## src/rtl/decode_stage.sv

```systemverilog
// decode_stage: instruction decode for the 8-bit pipelined CPU.
// Accepts 16-bit instructions from fetch and reads the 4-entry register file.
// A busy scoreboard blocks reads of registers that still have a write pending.
// One decoded bundle is registered toward execute.
// Optional feature macro: DECODE_WB_BYPASS_EN. When it is defined, a source that
// is being written back in the same cycle is read from wb_data and is not a hazard.
module decode_stage #(
  parameter int WIDTH    = 8,
  parameter int OP_WIDTH = 3
) (
  input  logic                clk,
  input  logic                rst_n,
  input  logic                in_valid,
  input  logic [15:0]         in_instr,
  output logic                in_ready,
  output logic                out_valid,
  input  logic                out_ready,
  output logic [OP_WIDTH-1:0] alu_op,
  output logic [WIDTH-1:0]    op1,
  output logic [WIDTH-1:0]    op2,
  output logic [1:0]          rd,
  output logic                wr_en,
  input  logic                flush,
  input  logic                wb_en,
  input  logic [1:0]          wb_addr,
  input  logic [WIDTH-1:0]    wb_data,
  output logic                halted
);

  localparam logic [2:0] OP_NOP  = 3'b000;
  localparam logic [2:0] OP_LI   = 3'b110;
  localparam logic [2:0] OP_HALT = 3'b111;

  logic [WIDTH-1:0]    r_regs [4];
  logic [3:0]          r_busy;
  logic                r_started;
  logic                r_halted;
  logic                r_out_valid;
  logic [OP_WIDTH-1:0] r_alu_op;
  logic [WIDTH-1:0]    r_op1;
  logic [WIDTH-1:0]    r_op2;
  logic [1:0]          r_rd;
  logic                r_wr_en;

  logic [2:0]          w_op;
  logic                w_imm_f;
  logic [1:0]          w_rd;
  logic [1:0]          w_rs1;
  logic [1:0]          w_rs2;
  logic [7:0]          w_imm8;
  logic                w_is_alu;
  logic                w_use_rs1;
  logic                w_use_rs2;
  logic                w_rs1_busy;
  logic                w_rs2_busy;
  logic [WIDTH-1:0]    w_rs1_val;
  logic [WIDTH-1:0]    w_rs2_val;
  logic                w_hazard;
  logic                w_accept;
  logic [OP_WIDTH-1:0] w_dec_alu;
  logic [WIDTH-1:0]    w_dec_op1;
  logic [WIDTH-1:0]    w_dec_op2;
  logic                w_dec_wr;
  logic [3:0]          w_busy_nxt;

  assign w_op    = in_instr[15:13];
  assign w_imm_f = in_instr[12];
  assign w_rd    = in_instr[11:10];
  assign w_rs1   = in_instr[9:8];
  assign w_rs2   = in_instr[7:6];
  assign w_imm8  = in_instr[7:0];

  // ADD/SUB/AND/OR/XOR are the only instructions that read sources.
  assign w_is_alu  = (w_op != OP_NOP) && (w_op != OP_LI) && (w_op != OP_HALT);
  assign w_use_rs1 = w_is_alu;
  assign w_use_rs2 = w_is_alu && !w_imm_f;

`ifdef DECODE_WB_BYPASS_EN
  logic w_byp1;
  logic w_byp2;
  assign w_byp1     = wb_en && (wb_addr == w_rs1);
  assign w_byp2     = wb_en && (wb_addr == w_rs2);
  assign w_rs1_busy = r_busy[w_rs1] && !w_byp1;
  assign w_rs2_busy = r_busy[w_rs2] && !w_byp2;
  assign w_rs1_val  = w_byp1 ? wb_data : r_regs[w_rs1];
  assign w_rs2_val  = w_byp2 ? wb_data : r_regs[w_rs2];
`else
  // Without bypass a writeback only becomes visible after its clock edge.
  assign w_rs1_busy = r_busy[w_rs1];
  assign w_rs2_busy = r_busy[w_rs2];
  assign w_rs1_val  = r_regs[w_rs1];
  assign w_rs2_val  = r_regs[w_rs2];
`endif

  assign w_hazard = (w_use_rs1 && w_rs1_busy) || (w_use_rs2 && w_rs2_busy);

  // r_started keeps in_ready low until the first edge after reset release.
  // flush squashes the incoming instruction as well as the registered bundle.
  assign in_ready = r_started && !r_halted && !flush && !w_hazard &&
                    (!r_out_valid || out_ready);
  assign w_accept = in_valid && in_ready;

  // Decode the incoming instruction into an ALU bundle. HALT is emitted as a NOP.
  always_comb begin
    w_dec_alu = '0;
    w_dec_op1 = '0;
    w_dec_op2 = '0;
    w_dec_wr  = 1'b0;
    if (w_is_alu) begin
      w_dec_alu = OP_WIDTH'(w_op);
      w_dec_op1 = w_rs1_val;
      w_dec_op2 = w_imm_f ? WIDTH'(w_imm8) : w_rs2_val;
      w_dec_wr  = 1'b1;
    end else if (w_op == OP_LI) begin
      w_dec_alu = OP_WIDTH'(3'b001);
      w_dec_op2 = WIDTH'(w_imm8);
      w_dec_wr  = 1'b1;
    end
  end

  // Compute the next scoreboard value. A set for an accepted bundle wins over a
  // same-cycle writeback clear of the same register.
  always_comb begin
    w_busy_nxt = r_busy;
    if (wb_en) w_busy_nxt[wb_addr] = 1'b0;
    if (flush && r_out_valid && r_wr_en) w_busy_nxt[r_rd] = 1'b0;
    if (w_accept && w_dec_wr) w_busy_nxt[w_rd] = 1'b1;
  end

  // Update the scoreboard, the start flag and the sticky halt flag.
  always_ff @(posedge clk or negedge rst_n) begin
    if (!rst_n) begin
      r_busy    <= '0;
      r_started <= 1'b0;
      r_halted  <= 1'b0;
    end else begin
      r_busy    <= w_busy_nxt;
      r_started <= 1'b1;
      if (w_accept && (w_op == OP_HALT)) r_halted <= 1'b1;
    end
  end

  // Write the register file from the writeback port.
  always_ff @(posedge clk or negedge rst_n) begin
    if (!rst_n) begin
      for (int i = 0; i < 4; i++) r_regs[i] <= '0;
    end else if (wb_en) begin
      r_regs[wb_addr] <= wb_data;
    end
  end

  // Hold the output bundle until execute takes it. flush drops it at once.
  always_ff @(posedge clk or negedge rst_n) begin
    if (!rst_n) begin
      r_out_valid <= 1'b0;
      r_alu_op    <= '0;
      r_op1       <= '0;
      r_op2       <= '0;
      r_rd        <= '0;
      r_wr_en     <= 1'b0;
    end else begin
      if (flush) begin
        r_out_valid <= 1'b0;
      end else if (w_accept) begin
        r_out_valid <= 1'b1;
      end else if (out_ready) begin
        r_out_valid <= 1'b0;
      end
      if (w_accept) begin
        r_alu_op <= w_dec_alu;
        r_op1    <= w_dec_op1;
        r_op2    <= w_dec_op2;
        r_rd     <= w_rd;
        r_wr_en  <= w_dec_wr;
      end
    end
  end

  assign out_valid = r_out_valid;
  assign alu_op    = r_alu_op;
  assign op1       = r_op1;
  assign op2       = r_op2;
  assign rd        = r_rd;
  assign wr_en     = r_wr_en;
  assign halted    = r_halted;

endmodule

```

## config.mk

```make
export PLATFORM = asap7
export DESIGN_NAME = decode_stage
export DESIGN_NICKNAME = d
export VERILOG_FILES = /design/src/rtl/decode_stage.sv
export SDC_FILE = /design/constraint.sdc
export NUM_CORES = 1
export LEC_CHECK = 0
export BUFFER_PORTS_ARGS = -buffer_cell BUFx2_ASAP7_75t_R
export CORE_UTILIZATION = 50
export CORNER = TC
export DETAILED_ROUTE_END_ITERATION = 6
export PLACE_DENSITY_LB_ADDON = 0.05
export SLEW_MARGIN = 10
export SYNTH_ARGS = -nofsm -noshare
export SYNTH_HDL_FRONTEND = slang
export SYNTH_SLANG_ARGS = --single-unit
```

## constraint.sdc

```tcl
# times in ps, capacitances in fF
create_clock -name clk -period 380 [get_ports clk]
set_input_delay 76 -clock clk [delete_from_list [all_inputs] [get_ports clk]]
set_output_delay 76 -clock clk [all_outputs]
set_load 1 [all_outputs]
```

; ---- Word level (Yosys, flattened, before mapping)
; Cells that the tools add are included.
[totals]
inputBits = 32
out_inout_bits = 25
register_bits = 61
[classes]
n_eq_ne = 4
n_reduce_logical = 27
magnitude_cmp = 12
bitwise = 8
n_mux = 33
[op_table]
columns = cell, n
row1 = two-way mux 8 bit, 9
row2 = binary-select mux 8 bit (select 2 bit), 2
row3 = bitwise mux 32 bit, 1
row4 = logical AND 1 bit, 18
row5 = demux 8 bit (select 2 bit), 1
row6 = "< comparator 2 x 3 -> 1 bit, second input constant", 5
row7 = two-way mux 4 bit, 3
row8 = two-way mux 1 bit, 11
row9 = "greater-or-equal comparator 3 bit, second input constant", 3
row10 = NOT 2 -> 3 bit, 3
row11 = bitwise AND 4 bit, 2
row12 = NOT 4 bit, 2
row13 = demux 1 bit (select 2 bit), 3
row14 = "== test 3 bit, second input constant", 2
row15 = "greater-or-equal comparator 2 x 1 -> 1 bit, second input constant", 3
row16 = "!= test 3 bit, second input constant", 2
row17 = nonzero test 3 bit, 2
row18 = logical NOT 1 bit, 5
row19 = binary-select mux 1 bit (select 2 bit), 2
row20 = OR 4 bit, 1
row21 = "< comparator 3 x 1 -> 1 bit, second input constant", 1
row22 = two-way mux 3 bit, 1
row23 = logical OR 1 bit, 2

; ---- Logic depth before layout (Yosys ltp)
; Gate-level depths: netlist of run 1.
[depth]
word_depth = 12
depth_mapped = 9
depth_no_buf = 6

; ---- Worst setup path before layout of run 1
; Ideal clock, no wire load.
[synth_path]
path_kind = input -> output
start = input port in_instr[12]
end = output port in_ready
required_ps = 304.0
arrival_ps = 244.3
setup_slack_ps = 59.7
path_buffers = 3
stages = 8
cell_sequence = BUFx6f -> INVx4 -> NAND2x1 -> OA33x2 -> AO21x1 -> BUFx6f -> BUFx4f -> AND2x4
[synth_via]
elab_chain_len = 7
[synth_lines]
columns = item, line_no
row1 = from (decl), 14  ; input logic [15:0] in_instr,
row2 = logical NOT 1 bit, 76  ; assign w_use_rs2 = w_is_alu && !w_imm_f;
row3 = logical AND 1 bit, 76
row4 = logical AND 1 bit, 95  ; assign w_hazard = (w_use_rs1 && w_rs1_busy) || (w_use_rs2 && w_rs2_busy);
row5 = logical OR 1 bit, 95
row6 = logical NOT 1 bit, 99  ; assign in_ready = r_started && !r_halted && !flush && !w_hazard &&
row7 = logical AND 1 bit (2 in series), 99
row8 = to (decl), 15  ; output logic in_ready,
; No other way between the ends.

; ---- Worst setup path in the final report of run 1
[layout_path]
start = register r_busy[3]
end = output port in_ready
[layout_via]
elab_chain_len = 7
[layout_lines]
columns = item, line_no
row1 = from (decl), 35  ; logic [3:0] r_busy;
row2 = from (signal assigned), 137  ; r_busy <= w_busy_nxt;
row3 = binary-select mux 1 bit (select 2 bit) (on tied branches), "89, 90"
row4 = two-way mux 1 bit (on tied branches), "89, 90"
row5 = logical AND 1 bit, 95
row6 = logical OR 1 bit *, 95
row7 = logical NOT 1 bit *, 99
row8 = logical AND 1 bit * (2 in series), 99
; Mark *: on every way between the ends. The rest lies on a longest branch, timed or not. The select of a mux whose other input is x is not followed.

==> flow_summary_export.csv, run 1 <==
group,metric,value,unit
status,status,"finished, final reports clean",
timing,hold_viol,0,
synth,synth_most_common_cell,"AO21x1",
cts,root_buffer,"BUFx2",
cts,clkSinkCount,61,
timing,final_max_slew_viol_count,0,
grt,use_m4,2.49,%
cts,post_cts_resized,0,
timing,tightest_slew,163,ps
synth,ys_seq_area_share,44.1,%
final_layout,instances_no_fill,585,
synth,synth_ff_type,"DFFASRHQNx1",
synth,synth_largest_area_cell,"DFFASRHQNx1",
worst_setup_path,crit_type,"flip-flop to output port",
pwr,power_frac_seq,42.8,%
job,maxCapViolCount,0,
grt,grt_overflow,0,
synth,synth_compound_area_share,27.2,%
timing,period_minus_slack,355,ps
pwr,p_sw,177,uW
floorplanning,die_x,12.2,um
synth,synth_fa_ha_area_share,0,%
final_layout,syn_to_final_growth,17.1,%
routing,vias,3941,
grt,grt-busiest-layer,"M2",
synth,synthDistinctLibCells,27,
pwr,pwr-share-clk,24.7,%
synth,synthSimpleGateAreaFrac,19.3,%
pwr,peakVddDrop,3.24,mV
cts,ctsLongestPathBuffers,2,
timing,rsz0062_at_grt,"no",
floorplanning,num_io_pins,57,
synth,synth.cells.most_frequent,"67 x AO21x1, 61 x DFFASRHQNx1, 55 x INVx1, 35 x OA211x2, 32 x NOR2x1",
cts,numCtsBuffers,9,
timing,setup_viol,0,
synth,ys_ff_latch,61,
timing,post-route-period-util,93.5,%
worst_setup_path,reg2reg_to,"op1[4]$_DFFE_PN0P_",
floorplanning,row_count,37,
final_layout,n_antenna_cell,0,
timing,setup-tns-final,0,ps
floorplanning,dieArea,150,um^2
final_layout,drive_gt1_share,33.1,%
synth,yosys_warnings,1,
routing,routedWlPerCell,1.81,um
cts,clk_latency,63,ps
cts,clk_pin_slew_worst_paths,32,ps
synth,syn-cell-area,52.4,um^2
floorplanning,die_y,12.2,um
grt,grtUsagem2,20.8,%
pwr,switching_share,33.4,%
place,place_area,59.8,um^2
grt,first_global_vias,3454,
floorplanning,initial_utilization,51.4,%
worst_setup_path,worst_setup_path_start_kind,"flip-flop",
worst_setup_path,reg2reg_slack,72,ps
pwr,combPwrFrac,32.5,%
grt,grtUsageTotal,8.68,%
synth,postSynthCellCount,394,
grt,grt_max_degree,38,
cts,cts_htree_levels,3,
timing,clock_skew,5.38,ps
synth,synth_comb_area_leader,"compound AO/OA/AOI/OAI gates",
cts,post-cts-setup-buffer-count,0,
synth,synth_area_leaders,"DFFASRHQNx1 44%, AO21x1 11%, OA211x2 7.8%, NOR2x1 5.3%, NAND2x1 5.2%",
pwr,power_density,8640,nW/um^2
place,hpwl,793,um
worst_setup_path,worstPathRequired,304,ps
routing,drc,0,
cts,hold_buffers,0,
synth,synth_top_area_share,44.1,%
pwr,leakage,0.0402,uW
worst_setup_path,cp_data_arrival_time,279,ps
synth,syn_area_per_cell,0.133,um^2
routing,ant_nets,0,
routing,drtPass1Iterations,4,
pwr,p_int,353,uW
synth,ys_async_sr_fraction,100,%
floorplanning,core-area,102,um^2
worst_setup_path,path_max_fanout,3,
worst_setup_path,rr_worst_depth,6,
grt,grt_pass1_wl,1.66,mm
final_layout,design_area,61.4,um^2
cts,cts_tree,"done",
timing,max_slew_margin,48.9,%
routing,vias_per_cell,6.74,
synth,synth-xor-area-share,0,%
timing,fmax,2810,MHz
final_layout,final_nets,538,
hold_path,holdCritPathClass,"input port to async pin",
place,place.port_buffers,56,
grt,use_m3,16.2,%
worst_setup_path,crit_path_end_kind,"output port",
routing,routed_wl,1.06,mm
place,dp_cells,569,
place,gp_congestion,0.588,
routing,dr.first_iter.drc_count,64,
worst_setup_path,reg2reg_from,"r_busy[3]$_DFF_PN0_",
power by group through the flow:
stage,Clock [uW],Sequential [uW],Combinational (uW)
2_1_floorplan,0,229,130
3_3_place_gp,0,232,171
3_5_place_dp,0,232,173
4_1_cts,132,227,173
5_1_grt,138,229,182
6_report,131,227,172
per-layer routing:
layer | wire, um | up-vias
M5 | 37 | 0
M1 | - | 1510
M2 | 427 | 2146
M3 | 487 | 248
M7 | 0 | -
M6 | 0 | 0
M4 | 105 | 37
state kept, by name, indices dropped and copies added (netlist names):
signal and flops:
r_started 1, r_busy 4, op2 8, r_regs 32, op1 8, alu_op 3, rd 2, out_valid 1
halted 1, wr_en 1
worst max-delay path: stages, from the launching register on:
cell and delay (ps):
DFFASRHQNx1 75, AND2x2 30, OA33x2 40, AO21x1 30, AND2x4 23, BUFx2 19
kinds of logic after synthesis:
| logic type | after synthesis |
|---|---|
| flip-flops | 61 |
| AO/OA/AOI/OAI | 137 |
| AND/OR/NAND/NOR | 113 |
| buffers and inverters | 82 |
| other | 1 |
per-stage QoR:
| stage | hold slack (ps) | setup WS, ps | total power, uW | util, % |
|---|---|---|---|---|
| final | 22.8 | 24.6 | 530 | 60.2 |
| after global routing | 18.8 | 14.3 | 549 | 60.2 |
| after CTS | 24.5 | 23.4 | 532 | 60.2 |
| after detailed placement | 58.3 | 29.2 | 404 | 58.7 |
| after global placement | 58.1 | 33.3 | 403 | 58.7 |
| after floorplan | 54.8 | 59.7 | 359 | - |
cell usage in the layout, fill, tap and decap left out:
| cell type | n |
|---|---|
| AO32x1 | 5 |
| INVx2 | 2 |
| AO32x2 | 14 |
| TIEHIx1 | 62 |
| AO21x1 | 67 |
| OA21x2 | 11 |
| BUFx6f | 1 |
| NAND2x1 | 31 |
| AND4x1 | 5 |
| BUFx2 | 67 |
| BUFx8 | 1 |
| OR2x2 | 4 |
| OR3x1 | 11 |
| INVx4 | 2 |
| INVx3 | 1 |
| AOI211x1 | 2 |
| BUFx10 | 2 |
| AOI22x1 | 1 |
| AND3x1 | 9 |
| AND2x4 | 2 |
| OA33x2 | 1 |
| AND2x2 | 18 |
| OA211x2 | 35 |
| BUFx3 | 7 |
| NAND2x2 | 1 |
| DFFASRHQNx1 | 61 |
| AOI21x1 | 1 |
| INVx1 | 55 |
| NOR2x1 | 32 |
worst max-delay path by stage:
stage          cells past startpoint            endpoint                start
6_report                           5            in_ready  r_busy[3]$_DFF_PN0_
5_1_grt                            5            in_ready  r_busy[3]$_DFF_PN0_
4_1_cts                            5            in_ready  r_busy[2]$_DFF_PN0_
3_5_place_dp                       8  op1[4]$_DFFE_PN0P_         in_instr[12]
3_3_place_gp                       8  op2[1]$_DFFE_PN0P_         in_instr[12]
2_1_floorplan                      8            in_ready         in_instr[12]
layout make-up:
cell class,instances,area (um^2)
inverters,58,2.61
repair buffers,64,4.84
clock inverters,2,0.160
fillers,589,40.6
multi-input cells,250,24.4
clock buffers,14,1.39
well taps,74,2.16
flip-flops and latches,61,23.1
tie cells,62,2.71
Power figures use the tool's default switching activity.
==> run 2, diff against run 1 <==
--- a/config.mk
+++ b/config.mk
@@ -5,6 +5,7 @@
 export SDC_FILE = /design/constraint.sdc
 export NUM_CORES = 1
 export LEC_CHECK = 0
+export ABC_AREA = 1
 export BUFFER_PORTS_ARGS = -buffer_cell BUFx2_ASAP7_75t_R
 export CORE_UTILIZATION = 50
 export CORNER = TC
==> run 2 against run 1 <==
  * Critical path depth rose by 3
  * Combinational power fell by 44%
  * Core utilization rose by 0.51 points
  * Worst hold slack got worse by 1.7 ps
  * Sequential power fell by 24%
  * Clock power rose by 12%
  * Synthesized cell count fell by 0.25%
  * Critical path type is now input port to output port
  * Critical endpoint unchanged
  * Largest power group unchanged
  * Highest routed layer unchanged
==> flow_summary_export.csv, run 2 <==
group,metric,value,unit
status,status,"finished, final reports clean",
worst_setup_path,cp_data_arrival_time,267,ps
final_layout,syn_to_final_growth,18.1,%
timing,max_slew_margin,50.1,%
place,dp_cells,567,
synth,synth_largest_area_cell,"DFFASRHQNx1",
cts,clk_latency,63,ps
final_layout,final_nets,536,
place,place.port_buffers,56,
routing,drtPass1Iterations,3,
final_layout,largest_register_ffs,32,
floorplanning,die_y,12.2,um
grt,grtUsageTotal,9.16,%
final_layout,instances_no_fill,583,
worst_setup_path,crit_path_end_kind,"output port",
synth,synthDistinctLibCells,23,
place,dp_slack,40.0,ps
pwr,power_density,6720,nW/um^2
routing,wl_m2,435,um
cts,clk_pin_slew_worst_paths,32,ps
pwr,peakVddDrop,2.54,mV
floorplanning,initial_utilization,51.4,%
timing,post-route-period-util,90.3,%
cts,ctsLongestPathBuffers,2,
grt,grt_overflow,0,
synth,synth.cells.most_frequent,"89 x AO21x1, 61 x DFFASRHQNx1, 46 x INVx1, 45 x NOR2x1, 41 x OAI21x1",
grt,first_global_vias,3529,
routing,routed_wl,1.07,mm
synth,syn-cell-area,52.4,um^2
grt,grt_max_degree,34,
pwr,leakage,0.0417,uW
routing,vias_per_cell,6.53,
floorplanning,row_count,37,
timing,hold_slack,21.1,ps
synth,synth_most_common_cell,"AO21x1",
routing,routedWlPerCell,1.84,um
worst_setup_path,critPathMaxStageDelay,32,ps
final_layout,layout_common_cells,"89 x AO21x1, 66 x BUFx2, 62 x TIEHIx1, 61 x DFFASRHQNx1, 46 x INVx1",
routing,dr.first_iter.drc_count,67,
worst_setup_path,worst_setup_path_start_kind,"input port",
routing,wl_m4,91,um
final_layout,layout_commonest_cell,"AO21x1",
synth,synth_top_area_share,44.1,%
cts,post-cts-setup-buffer-count,0,
cts,hold_buffers,0,
cts,clkSinkCount,61,
cts,post_cts_resized,0,
routing,wl_m3,508,um
worst_setup_path,cp_slowest_cell,"NAND2x1",
place,hpwl,794,um
timing,setup_ws,36.8,ps
floorplanning,num_io_pins,57,
cts,cts_tree,"done",
timing,tightest_slew,160,ps
routing,vias,3809,
worst_setup_path,path_max_fanout,10,
synth,yosys_warnings,1,
cts,root_buffer,"BUFx2",
final_layout,n_antenna_cell,0,
job,maxCapViolCount,0,
timing,rsz0062_at_grt,"no",
synth,ys_async_sr_fraction,100,%
place,gp_congestion,0.554,
routing,ant_nets,0,
timing,clock_skew,6.12,ps
timing,fmax,2910,MHz
timing,setup_viol,0,
timing,hold_viol,0,
floorplanning,die_x,12.2,um
cts,numCtsBuffers,9,
grt,grt_pass1_wl,1.74,mm
timing,period_minus_slack,343,ps
worst_setup_path,worstPathCellList,"BUFx2 > INVx2 > NAND2x1 > NAND2x1 > INVx2 > OAI21x1 > NOR2x2 > BUFx2",
synth,postSynthCellCount,393,
cts,cts_htree_levels,3,
timing,final_max_slew_viol_count,0,
timing,setup-tns-final,0,ps
worst_setup_path,worstPathRequired,304,ps
routing,drc,0,
synth,ys_ff_latch,61,
synth,synth_ff_type,"DFFASRHQNx1",
routing,top_layer,"M5",
final_layout,drive_gt1_share,20.0,%
synth,synth_area_leaders,"DFFASRHQNx1 44%, AO21x1 15%, OAI21x1 9.1%, AOI21x1 8.2%, NOR2x1 7.5%",
synth,syn_area_per_cell,0.133,um^2
worst_setup_path,crit_type,"input port to output port",
floorplanning,dieArea,150,um^2
synth,ys_seq_area_share,44.1,%
final_layout,regMostFlops,"r_regs",
floorplanning,core-area,102,um^2
hold_path,holdCritPathClass,"input port to flip-flop",
## run 2: kinds of logic (layout without fill, tap and decap cells)
kind of cell / Yosys count / count (layout) / synth area share [%]
flip-flops: 61 / 61 / 44.1
AND/OR/NAND/NOR: 78 / 78 / 13.4
buffers and inverters: 76 / 131 / 8.07
AO/OA/AOI/OAI: 176 / 176 / 34.0
XOR/XNOR: 1 / 1 / 0.306
other: 1 / 62 / 0.0834
## run 2: area by class of cell
class / count / area [um^2]
Fill cell: 596 / 40.1
Multi-Input combinational cell: 255 / 25.0
Sequential cell: 61 / 23.1
Timing Repair Buffer: 62 / 4.67
Tie cell: 62 / 2.71
Inverter: 53 / 2.43
Tap cell: 74 / 2.16
Clock buffer: 15 / 1.69
Clock inverter: 1 / 0.0875
## run 2: power breakdown
| part | internal, uW | switching [uW] | total (uW) | leakage (uW) |
|---|---|---|---|---|
| Clock | 77.7 | 69.5 | 147 | 0.00218 |
| Combinational | 44.0 | 51.6 | 95.6 | 0.0298 |
| Sequential | 154 | 19.4 | 173 | 0.00972 |
## run 2: stage by stage
step / instance area [um^2] / power [uW] / util (%)
2_1_floorplan: 55.1 / 252 / -
3_5_place_dp: 60.1 / 272 / 59.0
4_1_cts: 61.9 / 417 / 60.7
5_1_grt: 61.9 / 430 / 60.7
6_report: 61.9 / 416 / 60.7
3_3_place_gp: 60.1 / 272 / 59.0
## run 2: critical path: cells and delay by family
kind / cells / cell delay, ps
AO/OA/AOI/OAI: 1 / 28
buffers and inverters: 4 / 90
AND/OR/NAND/NOR: 3 / 71
## run 2: layer usage
layer	vias to the layer above	GRT usage [%]
M1	1460	-
M5	0	3.21
M6	0	0
M4	38	2.57
M7	-	0
M3	188	17.6
M2	2123	21.7
## run 2: path summary, 6_finish.rpt
check                                     from                     end  slack [ps]  cells past startpoint
hold / removal                           flush   out_valid$_DFFE_PN0P_          21                      2
min in group asynchronous                rst_n      op2[5]$_DFFE_PN0P_          27                      1
setup / recovery                  in_instr[15]                in_ready          37                      8
max in group asynchronous                rst_n  r_regs[28]$_DFFE_PN0P_         259                      2
hold reg to reg             halted$_DFFE_PN0P_      halted$_DFFE_PN0P_          57                      1
setup reg to reg           r_busy[2]$_DFF_PN0_      op2[7]$_DFFE_PN0P_         104                      9
==> run 3, diff against run 2 <==
--- a/config.mk
+++ b/config.mk
@@ -5,7 +5,6 @@
 export SDC_FILE = /design/constraint.sdc
 export NUM_CORES = 1
 export LEC_CHECK = 0
-export ABC_AREA = 1
 export BUFFER_PORTS_ARGS = -buffer_cell BUFx2_ASAP7_75t_R
 export CORE_UTILIZATION = 50
 export CORNER = TC
==> constraint.sdc (replaced) <==
# times in ps, capacitances in fF
create_clock -name clk -period 380 [get_ports clk]
set_input_delay 76 -clock clk [delete_from_list [all_inputs] [get_ports clk]]
set_output_delay 76 -clock clk [all_outputs]
set_load 2 [all_outputs]
==> run 3 against run 2 <==
  * Wire length shrank 0.28%
  * Worst hold slack better by 7.7 ps
  * Core utilization shrank 0.46 points
  * Die area unchanged
  * Via count grew 3.4%
  * Final area down 0.75%
  * Sequential cell count did not move
  * Maximum frequency is 4.6% lower
  * Non-clock buffer count increased by 1
  * Critical path depth fell by 3
  * Count of clock-buffer cells in the layout fell by 1
  * Global-route usage down 0.11 points
  * Critical path type is now flip-flop to output port
  * Critical endpoint unchanged
==> flow_summary_export.csv, run 3 (same netlist as run 1, synthesis figures left out) <==
group,metric,value,unit
routing,drc,0,
place,gp_congestion,0.591,
timing,final_max_slew_viol_count,0,
floorplanning,row_count,37,
worst_setup_path,critPathMaxStageDelay,76,ps
timing,clock_skew,4.83,ps
cts,ctsLongestPathBuffers,2,
final_layout,largest_register_ffs,32,
cts,cts_tree,"done",
timing,max_slew_margin,48.7,%
final_layout,layout_commonest_cell,"AO21x1",
final_layout,n_antenna_cell,0,
grt,grt_pass1_wl,1.74,mm
worst_setup_path,crit_type,"flip-flop to output port",
grt,grt_max_degree,33,
floorplanning,die_x,12.2,um
timing,post-route-period-util,94.7,%
cts,post-cts-setup-buffer-count,0,
final_layout,drive_gt1_share,32.9,%
floorplanning,initial_utilization,51.4,%
routing,drtPass1Iterations,4,
place,place.port_buffers,56,
timing,setup_viol,0,
routing,routedWlPerCell,1.83,um
final_layout,design_area,61.4,um^2
place,hpwl,806,um
worst_setup_path,crit_path_end_kind,"output port",
routing,dr.first_iter.drc_count,83,
grt,grtUsageTotal,9.05,%
floorplanning,num_io_pins,57,
grt,grt_overflow,0,
cts,hold_buffers,0,
worst_setup_path,worstPathCellList,"AND2x2 > OA33x2 > AO21x1 > AND2x4 > BUFx2",
timing,rsz0062_at_grt,"no",
floorplanning,core-area,102,um^2
floorplanning,dieArea,150,um^2
grt,first_global_vias,3506,
cts,clk_pin_slew_worst_paths,30,ps
cts,numCtsBuffers,9,
cts,root_buffer,"BUFx2",
final_layout,regMostFlops,"r_regs",
worst_setup_path,path_max_fanout,3,
final_layout,syn_to_final_growth,17.2,%
routing,vias_per_cell,6.74,
timing,fmax,2780,MHz
timing,period_minus_slack,360,ps
pwr,leakage,0.0403,uW
final_layout,final_nets,537,
routing,ant_nets,0,
pwr,peakVddDrop,3.48,mV
status,status,"finished, final reports clean",
cts,post_cts_resized,0,
cts,clk_latency,63,ps
timing,hold_viol,0,
job,maxCapViolCount,0,
timing,setup-tns-final,0,ps
cts,clkSinkCount,61,
routing,routed_wl,1.07,mm
final_layout,layout_common_cells,"67 x AO21x1, 66 x BUFx2, 62 x TIEHIx1, 61 x DFFASRHQNx1, 55 x INVx1",
floorplanning,die_y,12.2,um
place,place_area,59.8,um^2
worst_setup_path,cp_slowest_cell,"DFFASRHQNx1",
cts,cts_htree_levels,3,
worst_setup_path,cp_data_arrival_time,284,ps
routing,vias,3938,
timing,tightest_slew,164,ps
pwr,power_density,8870,nW/um^2
worst_setup_path,worst_setup_path_start_kind,"flip-flop",
worst_setup_path,worstPathRequired,304,ps
hold_path,holdCritPathClass,"input port to async pin",
run 3: area by class of cell:
| cell class | instances | area [um^2] |
|---|---|---|
| Fill cell | 599 | 40.5 |
| Multi-Input combinational cell | 250 | 24.4 |
| Sequential cell | 61 | 23.1 |
| Timing Repair Buffer | 63 | 4.81 |
| Tie cell | 62 | 2.71 |
| Inverter | 58 | 2.61 |
| Tap cell | 74 | 2.16 |
| Clock buffer | 14 | 1.49 |
| Clock inverter | 2 | 0.146 |
run 3: worst paths after layout:
path / from / endpoint / slack (ps) / cells after the start
setup / recovery: r_busy[3]$_DFF_PN0_ / in_ready / 20 / 5
hold / removal: rst_n / r_regs[7]$_DFFE_PN0P_ / 29 / 1
setup reg to reg: r_busy[3]$_DFF_PN0_ / op1[6]$_DFFE_PN0P_ / 64 / 6
hold reg to reg: alu_op[0]$_DFFE_PN0P_ / alu_op[0]$_DFFE_PN0P_ / 58 / 1
max in group asynchronous: rst_n / r_regs[20]$_DFFE_PN0P_ / 258 / 2
min in group clk: wb_data[2] / r_regs[2]$_DFFE_PN0P_ / 32 / 2
run 3: power breakdown:
| part | leakage (uW) | total, uW | switching [uW] | internal [uW] |
|---|---|---|---|---|
| clock | 0.00193 | 137 | 69.7 | 67.6 |
| combinational | 0.0282 | 180 | 90.4 | 89.8 |
| sequential | 0.0101 | 227 | 25.2 | 202 |
| total | 0.0403 | 545 | 185 | 359 |
run 3: metrics by stage:
stage          instances  setup WS, ps  hold WS (ps)  utilization (%)  total power, uW
6_report             584          20.3          28.8             60.2              545
5_1_grt              584          8.01          24.7             60.2              565
4_1_cts              584          17.9          28.6             60.2              547
3_5_place_dp         568          28.6          60.8             58.6              413
3_3_place_gp         568          33.1          58.0             58.6              411
2_1_floorplan        455          58.7          54.8                -              367
run 3: critical path: cells and delay by family, from the launching register on:
kind                   cells  cell delay [ps]
AOI/OAI and AO/OA          2               70
buffers and inverters      1               21
DFF                        1               76
and+or+nand+nor            2               53
run 3: routing by layer:
metal | vias to the layer above | wire length [um] | GRT usage [%]
M4 | 36 | 94 | 2.46
M2 | 2192 | 444 | 22.2
M7 | - | 0 | 0
M5 | 0 | 38 | 3.62
M3 | 202 | 492 | 16.5
M1 | 1508 | - | -
M6 | 0 | 0 | 0
